### src/rtl/alu_pkg.sv
// alu_pkg: shared opcodes and FIFO entry layout
// for the ALU operand-preparation stage.
`timescale 1ns/1ps
package alu_pkg;

  localparam int OP_W = 3;

  localparam logic [OP_W-1:0] OP_ADD  = 3'd0;
  localparam logic [OP_W-1:0] OP_SUB  = 3'd1;
  localparam logic [OP_W-1:0] OP_NEG  = 3'd2;
  localparam logic [OP_W-1:0] OP_INC  = 3'd3;
  localparam logic [OP_W-1:0] OP_NOT  = 3'd4;
  localparam logic [OP_W-1:0] OP_PASS = 3'd5;

  // Entry layout {op, x, y, cmp, cin}: OP_W, w, w, 1, 1.
  localparam int ENT_CTL_W = 2;

  function automatic int ent_w(input int w);
    return OP_W + 2 * w + ENT_CTL_W;
  endfunction

endpackage

### src/rtl/alu_op_decode.sv
// alu_op_decode: maps an ALU opcode onto the
// complementer controls and operand routing.
`timescale 1ns/1ps
module alu_op_decode
  import alu_pkg::*;
#(
  parameter int WIDTH = 16
) (
  input  logic [OP_W-1:0]  i_op,
  input  logic [WIDTH-1:0] i_a,
  input  logic [WIDTH-1:0] i_b,
  output logic [OP_W-1:0]  o_op,
  output logic [WIDTH-1:0] o_x,
  output logic [WIDTH-1:0] o_y,
  output logic             o_cmp,
  output logic             o_cin,
  output logic             o_illegal
);

  // Per-opcode routing; unknown codes degrade to PASS.
  always_comb begin
    o_op      = i_op;
    o_x       = i_a;
    o_y       = '0;
    o_cmp     = 1'b0;
    o_cin     = 1'b0;
    o_illegal = 1'b0;
    unique case (1'b1)
      (i_op == OP_ADD): begin
        o_x = i_b;
        o_y = i_a;
      end
      (i_op == OP_SUB): begin
        o_x   = i_b;
        o_y   = i_a;
        o_cmp = 1'b1;
        o_cin = 1'b1;
      end
      (i_op == OP_NEG): begin
        o_cmp = 1'b1;
        o_cin = 1'b1;
      end
      (i_op == OP_INC): begin
        o_cin = 1'b1;
      end
      (i_op == OP_NOT): begin
        o_cmp = 1'b1;
      end
      (i_op == OP_PASS): begin
        o_op = OP_PASS;
      end
      default: begin
        o_op      = OP_PASS;
        o_illegal = 1'b1;
      end
    endcase
  end

endmodule

### src/rtl/alu_operand_stage.sv
// alu_operand_stage: 2-deep decoded-op FIFO feeding
// the two's-complement unit over valid/ready.
`timescale 1ns/1ps
module alu_operand_stage
  import alu_pkg::*;
#(
  parameter int WIDTH = 16,
  parameter int DEPTH = 2
) (
  input  logic             clk,
  input  logic             rst_n,
  input  logic             in_valid,
  output logic             in_ready,
  input  logic [2:0]       in_op,
  input  logic [WIDTH-1:0] in_a,
  input  logic [WIDTH-1:0] in_b,
  output logic             out_valid,
  input  logic             out_ready,
  output logic [2:0]       out_op,
  output logic [WIDTH-1:0] out_x,
  output logic [WIDTH-1:0] out_y,
  output logic             cmp,
  output logic             cin,
  output logic [7:0]       ill_cnt
);

  localparam int AW = (DEPTH > 1) ? $clog2(DEPTH) : 1;
  localparam int CW = AW + 1;
  localparam logic [CW-1:0] FULL = CW'(DEPTH);

  typedef struct packed {
    logic [OP_W-1:0]  op;
    logic [WIDTH-1:0] x;
    logic [WIDTH-1:0] y;
    logic             cmp;
    logic             cin;
  } ent_t;

  ent_t            r_mem [DEPTH];
  logic [AW-1:0]   r_wr_ptr;
  logic [AW-1:0]   r_rd_ptr;
  logic [CW-1:0]   r_count;
  logic [7:0]      r_ill_cnt;

  ent_t            w_dec;
  ent_t            w_head;
  logic            w_ill;
  logic            w_push;
  logic            w_pop;

  alu_op_decode #(.WIDTH(WIDTH)) u_dec (
    .i_op      (in_op),
    .i_a       (in_a),
    .i_b       (in_b),
    .o_op      (w_dec.op),
    .o_x       (w_dec.x),
    .o_y       (w_dec.y),
    .o_cmp     (w_dec.cmp),
    .o_cin     (w_dec.cin),
    .o_illegal (w_ill)
  );

  assign in_ready  = (r_count != FULL);
  assign out_valid = (r_count != '0);
  assign w_push    = in_valid & in_ready;
  assign w_pop     = out_valid & out_ready;

  // Head comes only from stored state; zeroed when empty.
  assign w_head  = out_valid ? r_mem[r_rd_ptr] : '0;
  assign out_op  = w_head.op;
  assign out_x   = w_head.x;
  assign out_y   = w_head.y;
  assign cmp     = w_head.cmp;
  assign cin     = w_head.cin;
  assign ill_cnt = r_ill_cnt;

  // Entry storage, written with the decoded op at push.
  always_ff @(posedge clk or negedge rst_n) begin
    if (!rst_n) begin
      for (int i = 0; i < DEPTH; i++) begin
        r_mem[i] <= '0;
      end
    end else if (w_push) begin
      r_mem[r_wr_ptr] <= w_dec;
    end
  end

  // Pointers wrap naturally; count tracks occupancy.
  always_ff @(posedge clk or negedge rst_n) begin
    if (!rst_n) begin
      r_wr_ptr <= '0;
      r_rd_ptr <= '0;
      r_count  <= '0;
    end else begin
      if (w_push) begin
        r_wr_ptr <= r_wr_ptr + AW'(1);
      end
      if (w_pop) begin
        r_rd_ptr <= r_rd_ptr + AW'(1);
      end
      if (w_push && !w_pop) begin
        r_count <= r_count + CW'(1);
      end else if (!w_push && w_pop) begin
        r_count <= r_count - CW'(1);
      end
    end
  end

  // Saturating count of accepted illegal opcodes.
  always_ff @(posedge clk or negedge rst_n) begin
    if (!rst_n) begin
      r_ill_cnt <= '0;
    end else if (w_push && w_ill && r_ill_cnt != 8'hFF) begin
      r_ill_cnt <= r_ill_cnt + 8'd1;
    end
  end

endmodule

### config.mk
export PLATFORM = asap7
export DESIGN_NAME = alu_operand_stage
export DESIGN_NICKNAME = d
export VERILOG_FILES = /design/src/rtl/alu_pkg.sv /design/src/rtl/alu_op_decode.sv /design/src/rtl/alu_operand_stage.sv
export SDC_FILE = /design/constraint.sdc
export NUM_CORES = 1
export LEC_CHECK = 0
export BUFFER_PORTS_ARGS = -buffer_cell BUFx2_ASAP7_75t_R
export CAP_MARGIN = 30
export CELL_PAD_IN_SITES_DETAIL_PLACEMENT = 0
export CELL_PAD_IN_SITES_GLOBAL_PLACEMENT = 1
export CORE_MARGIN = 1.2
export CORE_UTILIZATION = 50
export CORNER = TC
export DETAILED_ROUTE_END_ITERATION = 8
export GPL_TIMING_DRIVEN = 0
export PLACE_DENSITY = 0.95
export SLEW_MARGIN = 10
export SYNTH_ARGS = -nofsm -noshare
export SYNTH_HDL_FRONTEND = slang
export SYNTH_SLANG_ARGS = --single-unit
### constraint.sdc
# times in ps, capacitances in fF
create_clock -name clk -period 340 [get_ports clk]
set_input_delay 34 -clock clk [delete_from_list [all_inputs] [get_ports clk]]
set_output_delay 34 -clock clk [all_outputs]
set_load 3 [all_outputs]
==> results of run 1 <==
[report_power, final]
group | leakage, nW | switching (mW) | internal [mW] | total [mW]
combinational | 41.4 | 0.454 | 0.449 | 0.903
sequential | 15.2 | 0.117 | 0.494 | 0.610
clock | 2.03 | 0.0994 | 0.0808 | 0.180
total | 58.7 | 0.670 | 1.02 | 1.69
[repair_timing]
action,CTS,global route
setup buffers,0,0
resized for setup,1,4
hold buffers,4,0
endpoints found under the hold margin,16,0
setup endpoints to repair,10,20
[routing by layer]
| metal | track usage | vias to the layer above | share of wire |
|---|---|---|---|
| M1 | - | 1904 | - |
| M2 | 0.207 | 2799 | 0.35 |
| M3 | 0.194 | 338 | 0.50 |
| M4 | 0.0200 | 62 | 0.11 |
| M5 | 0.0348 | 0 | 0.044 |
| M6 | 0 | 0 | 0 |
| M7 | 0 | - | 0 |
[synth_stat cells]
master,instances
NAND2x1,94
DFFASRHQNx1,86
OA21x2,56
INVx1,46
OA211x2,40
AO21x1,37
AND2x2,35
NOR2x1,25
BUFx2,19
BUFx6f,7
OR3x1,6
AOI21x1,5
BUFx3,5
INVx2,5
AO21x2,4
BUFx4f,3
NAND3x1,3
XNOR2x2,3
AND3x1,2
AND4x2,2
AND5x1,2
AO211x2,2
OAI21x1,2
XNOR2x1,2
AND2x4,1
AND3x2,1
BUFx12f,1
BUFx8,1
OR2x2,1
OR2x4,1
OR4x1,1
TIEHIx1,1
[flip-flops by register name, summed over array words and instances (netlist names)]
name and cells:
r_rd_ptr 1, r_count 2, ill_cnt 8, r_wr_ptr 1, r_mem 74
[logic make-up (layout without fill, tap and decap cells)]
family,count (synthesis),after routing
other,1,86
buffers and inverters,87,191
and+or+nand+nor,174,174
AOI/OAI and AO/OA,146,146
xor gates and xnor gates,5,5
DFF,86,86
[metrics by stage]
| stage | total power [mW] | setup slack [ps] |
|---|---|---|
| after floorplan | 1.31 | 110 |
| after global routing | 1.76 | 0.0337 |
| after CTS | 1.70 | 1.90 |
| after detailed placement | 1.52 | 70.2 |
| after global placement | 1.50 | 71.0 |
| final | 1.69 | 10.2 |
[final timing paths]
kind / cells past startpoint / startpoint / slack (ps) / endpoint
setup / recovery: 5 / r_rd_ptr / 10 / out_x[6]
setup reg to reg: 5 / r_count[1] / 77 / r_mem[61]
hold / removal: 3 / out_ready / 7 / r_count[1]
hold reg to reg: 1 / ill_cnt[2] / 62 / ill_cnt[2]
min in group asynchronous: 4 / rst_n / 12 / ill_cnt[4]
max in group asynchronous: 5 / rst_n / 262 / r_mem[12]
[worst max-delay path, delay by kind of cell, from the launching register on]
| kind | cells | cell delay [ps] |
|---|---|---|
| AOI/OAI and AO/OA | 1 | 38 |
| and+or+nand+nor | 1 | 13 |
| buffers and inverters | 3 | 108 |
| DFF | 1 | 65 |
[layout make-up]
class	count	area share
Tie cell	86	0.0440
Timing Repair Buffer	89	0.0832
Multi-Input combinational cell	325	0.373
Clock inverter	2	0.00205
Tap cell	86	0.0293
Inverter	51	0.0269
Buffer	36	0.0436
Clock buffer	13	0.0172
Sequential cell	86	0.381
==> flow_summary_export.csv, run 1 <==
group,metric,value,unit
final_layout,syn_to_final_growth,21.5,%
floorplan,core,137,µm²
global_routing,grt_pass1_vias,4867,
floorplan,row_count,43,
sta,fmax,3030,MHz
clock_network,cts_root_buffer,"BUFx4",
final_layout,nets,723,
global_routing,grt_pass1_wl,2.48,mm
place,dp_hpwl,1.18,mm
sta,tns,0,ps
synth,synth_cell_type_count,32,
synth,synth_cells,499,
worst_setup_path,setup.worst_path.class,"reg -> out",
synth,synth_comb_area_leader,"simple AND/OR/NAND/NOR gates",
synth,synth_fa_ha_area_frac,0,
outcome,status,"completed",
synth,synth_compound_area_frac,0.217,
sta,hold_violations,0,
floorplan,dieArea,203,µm²
route,wl_m3,777,µm
synth,yosys_register_bits,86,
worst_setup_path,path_cells,"BUFx2 > BUFx3 > NAND2x1 > OA211x2 > BUFx2",
floorplan,initial_core_util,0.515,
power_and_ir_drop,p_leak,58.7,nW
route,vias,5103,
sta,slew_violations,0,
final_layout,diodes,0,
synth,avgSynthCellArea,0.141,µm²
floorplan,io_pins,86,
final_layout,layout-drive-gt1-share,0.424,
final_layout,fin_cells,774,
synth,ys_seq_area_frac,0.463,
route,dr_wl_m4,171,µm
place,placed_area,83.4,µm²
synth,synthXorXnorAreaFrac,0.0118,
route,drtIter0Drc,79,
final_layout,layout_common_cells,"BUFx2, NAND2x1, DFFASRHQNx1, TIEHIx1, OA21x2",
final_layout,fin_area,85.5,µm²
clock_network,cts_buffers,9,
sta,period_share,0.970,
global_routing,grt_max_degree,42,
power_and_ir_drop,p_per_area,19800,nW/µm²
clock_network,path_clk_slew,25,ps
worst_setup_path,cpPeakStageDelay,65,ps
floorplan,die-height,14.3,µm
route,firstDrtPassIters,3,
power_and_ir_drop,ir_drop,0.00628,V
synth,synth-warning-count,1,
synth,synth_area_leaders,"DFFASRHQNx1, NAND2x1, OA21x2",
sta,slew_headroom,0.811,
global_routing,grt_usage,0.0936,
worst_setup_path,cp.arrival,296,ps
sta,setup_viol,0,
place,portBuffers,83,
floorplan,die_x,14.3,µm
flow_run,drv_cap,0,
route,wl_per_cell,2.02,µm
sta,whs,6.52,ps
worst_setup_path,required,306,ps
clock_network,clock-sinks,86,
final_layout,fillers,754,
place,dp_cells,755,
synth,synth_simple_gate_area_frac,0.223,
min_path,hold_class,"in -> reg",
route,drtAntennaViolNets,0,
global_routing,globalRouteOverflowTotal,0,
sta,skew,3.81,ps
worst_setup_path,cp-end-kind,"output port",
worst_setup_path,slowest_stage,"DFFASRHQNx1",
clock_network,clock_latency,63,ps
route,drcViolationCount,0,
route,m2_length,545,µm
sta,rsz0062_at_grt,"false",
final_layout,fin_util,0.626,
sta,worst_slew_pin_slew,60.4,ps
clock_network,cts-htree-levels,3,
final_layout,layout_commonest_cell,"BUFx2",
clock_network,cts_tree,"done",
sta,period_needed,330,ps
place,gp_congestion,0.573,
worst_setup_path,cpMostUsedCell,"BUFx2",
worst_setup_path,critPathMaxFanout,10,
synth,synth_area,70.4,µm²
synth,synth_top_area_cell,"DFFASRHQNx1",
synth,yosysTopAreaCellShare,0.463,
route,drt-total-wl,1.56,mm
final_layout,multi_input_area,31.9,µm²
route,via_per_inst,6.59,
clock_network,cts_buffer_depth,2,
worst_setup_path,start_kind,"flip-flop",
final_layout,seqCellArea,32.6,µm²
Note: power is estimated with default switching activity, not from simulation.
==> run 2: changes to the inputs <==
--- a/config.mk
+++ b/config.mk
@@ -12,10 +12,13 @@
 export CORE_MARGIN = 1.2
 export CORE_UTILIZATION = 50
 export CORNER = TC
+export CTS_CLUSTER_DIAMETER = 8
 export DETAILED_ROUTE_END_ITERATION = 8
 export GPL_TIMING_DRIVEN = 0
 export PLACE_DENSITY = 0.95
 export SLEW_MARGIN = 10
 export SYNTH_ARGS = -nofsm -noshare
 export SYNTH_HDL_FRONTEND = slang
+export SYNTH_HIERARCHICAL = 1
+export SYNTH_MINIMUM_KEEP_SIZE = 0
 export SYNTH_SLANG_ARGS = --single-unit
==> flow_summary_export.csv, run 2 <==
group,metric,value,unit
worst_setup_path,cpPeakStageDelay,65,ps
worst_setup_path,slowest_stage,"DFFASRHQNx1",
sta,setup_viol,0,
sta,period_needed,330,ps
final_layout,largest_reg_flops,74,
global_routing,grt_max_degree,44,
clock_network,cts_tree,"done",
worst_setup_path,required,306,ps
place,dp_slack,70.6,ps
final_layout,fin_cells,770,
synth,synth-warning-count,33,
sta,slew_violations,0,
sta,slew_headroom,0.760,
sta,hold_violations,0,
global_routing,grt_usage,0.0941,
min_path,hold_class,"in -> async",
power_and_ir_drop,power.switching,0.651,mW
clock_network,cts_buffer_depth,2,
worst_setup_path,crit_family,"buffers and inverters",
synth,synth_most_common_cell,"DFFASRHQNx1",
worst_setup_path,cp-end-kind,"output port",
place,portBuffers,85,
route,m2_length,531,µm
route,vias,5214,
route,drcViolationCount,0,
place,dp_cells,753,
final_layout,layout-drive-gt1-share,0.458,
clock_network,clock-sinks,86,
route,wl_per_cell,2.05,µm
flow_run,drv_cap,0,
synth,ys_seq_area_frac,0.460,
worst_setup_path,start_kind,"flip-flop",
synth,synth_cells,495,
floorplan,row_count,43,
outcome,status,"completed",
synth,synth_top_area_cell,"DFFASRHQNx1",
synth,synth_top_flop_cell,"DFFASRHQNx1",
floorplan,die_x,14.3,µm
power_and_ir_drop,p_int,1.01,mW
clock_network,clock_latency,65,ps
route,drt-total-wl,1.58,mm
sta,worst_slew_pin_slew,76.7,ps
synth,synth_area,70.9,µm²
final_layout,diodes,0,
route,via_per_inst,6.77,
route,firstDrtPassIters,4,
sta,setup_slack,10.4,ps
sta,whs,5.82,ps
sta,tns,0,ps
synth,synth_cell_type_count,30,
power_and_ir_drop,p_leak,59.2,nW
global_routing,grt_pass1_vias,4827,
final_layout,nets,721,
power_and_ir_drop,p_per_area,19400,nW/µm²
floorplan,core,137,µm²
worst_setup_path,critPathMaxFanout,10,
final_layout,largest-register,"r_mem",
power_and_ir_drop,pwr-share-comb,0.541,
clock_network,path_clk_slew,24,ps
route,dr_wl_m4,184,µm
power_and_ir_drop,pwr-share-seq,0.357,
route,wl_m3,794,µm
floorplan,dieArea,205,µm²
synth,avgSynthCellArea,0.143,µm²
global_routing,grt_pass1_wl,2.46,mm
power_and_ir_drop,power_switching_share,0.391,
worst_setup_path,setup.worst_path.class,"reg -> out",
route,drtIter0Drc,109,
clock_network,cts-htree-levels,3,
synth,synth_area_leaders,"DFFASRHQNx1, NAND2x1, OA21x2",
sta,rsz0062_at_grt,"false",
sta,skew,3.45,ps
place,gp_congestion,0.577,
final_layout,syn_to_final_growth,21.1,%
synth,yosys_register_bits,86,
floorplan,initial_core_util,0.517,
final_layout,layout_commonest_cell,"BUFx2",
route,drtAntennaViolNets,0,
worst_setup_path,cpMostUsedCell,"BUFx2",
worst_setup_path,crit_buf_inv,3,
floorplan,die-height,14.3,µm
final_layout,layout_common_cells,"BUFx2, DFFASRHQNx1, TIEHIx1",
global_routing,globalRouteOverflowTotal,0,
power_and_ir_drop,ir_drop,0.00665,V
sta,fmax,3030,MHz
worst_setup_path,path_cells,"BUFx2 > BUFx3 > NAND2x1 > OA211x2 > BUFx2",
place,dp_hpwl,1.19,mm
worst_setup_path,cp.arrival,296,ps
clock_network,cts_root_buffer,"BUFx4",
synth,yosysTopAreaCellShare,0.460,
sta,period_share,0.969,
synth,async_flop_share,1.00,
floorplan,io_pins,86,
clock_network,cts_buffers,9,
power_and_ir_drop,power_frac_clock,0.102,
synth,synthTopCellsByCount,"DFFASRHQNx1, NAND2x1, OA21x2",
## run 2: cell count changes after synthesis, moves of 14 or more
| cell | previous run | this run |
|---|---|---|
| AND2x2 | 35 | 21 |
| AO21x2 | 4 | 46 |
| AO21x1 | 37 | 13 |
| NAND2x1 | 94 | 79 |
| NOR2x1 | 25 | 42 |
## run 2: power groups by stage
| stage | combinational (mW) | sequential [mW] | clock [mW] |
|---|---|---|---|
| 6_report | 0.901 | 0.595 | 0.170 |
| 5_1_grt | 0.941 | 0.604 | 0.179 |
| 4_1_cts | 0.903 | 0.595 | 0.170 |
| 3_5_place_dp | 0.898 | 0.604 | 0 |
| 3_3_place_gp | 0.888 | 0.601 | 0 |
| 2_1_floorplan | 0.709 | 0.591 | 0 |
## run 2: stage by stage
step / util / area, µm² / power, mW
3_5_place_dp: 0.613 / 84.1 / 1.50
4_1_cts: 0.625 / 85.9 / 1.67
3_3_place_gp: 0.607 / 83.4 / 1.49
2_1_floorplan: - / 74.6 / 1.30
5_1_grt: 0.626 / 85.9 / 1.72
6_report: 0.626 / 85.9 / 1.67
## run 2: worst reg2reg max path, stage by stage (launching register included)
cell	delay [ps]
DFFASRHQNx1	78
BUFx3	30
INVx2	16
AO211x2	37
BUFx6f	25
BUFx2	39
OA21x2	31
## run 2: cell type report
type	instances	area, µm²
multi-input cells	321	31.8
well taps	86	2.51
fillers	765	51.4
inverters	50	2.23
clock buffers	12	1.37
flip-flops and latches	86	32.6
plain buffers	36	4.26
clock inverters	1	0.0729
tie cells	86	3.76
repair buffers	92	7.36
## run 2: cell families after synthesis
kind of cell	Yosys count	share of synthesized area
other	1	0.000617
AO/OA/AOI/OAI	164	0.246
AND/OR/NAND/NOR	152	0.190
XOR/XNOR	5	0.0117
flip-flops	86	0.460
buffers and inverters	87	0.0921
## run 2: final timing paths
path                            start         end  slack (ps)  cells after the start
max                          r_rd_ptr   out_x[11]          10                      5
min reg2reg                ill_cnt[3]  ill_cnt[3]          62                      1
max reg2reg                r_count[1]   r_mem[35]          68                      6
min in group clk            out_ready  r_count[1]           6                      3
min                             rst_n   r_mem[15]           6                      4
max in group asynchronous       rst_n   r_mem[35]         268                      5
## run 2: what timing repair did
| item | in CTS | in global routing |
|---|---|---|
| gates resized for setup | 0 | 2 |
| setup endpoints to repair | 10 | 20 |
| pin swaps | 1 | 0 |
| endpoints found under the hold margin | 16 | 0 |
| hold buffers | 3 | 0 |
| setup buffers | 1 | 1 |
## run 2: per-layer routing
layer	share of wire	vias up	global-route usage
M1	-	1899	-
M2	0.34	2876	0.209
M3	0.50	368	0.189
M4	0.12	71	0.0291
M5	0.042	0	0.0322
M6	0	0	0
M7	0	-	0
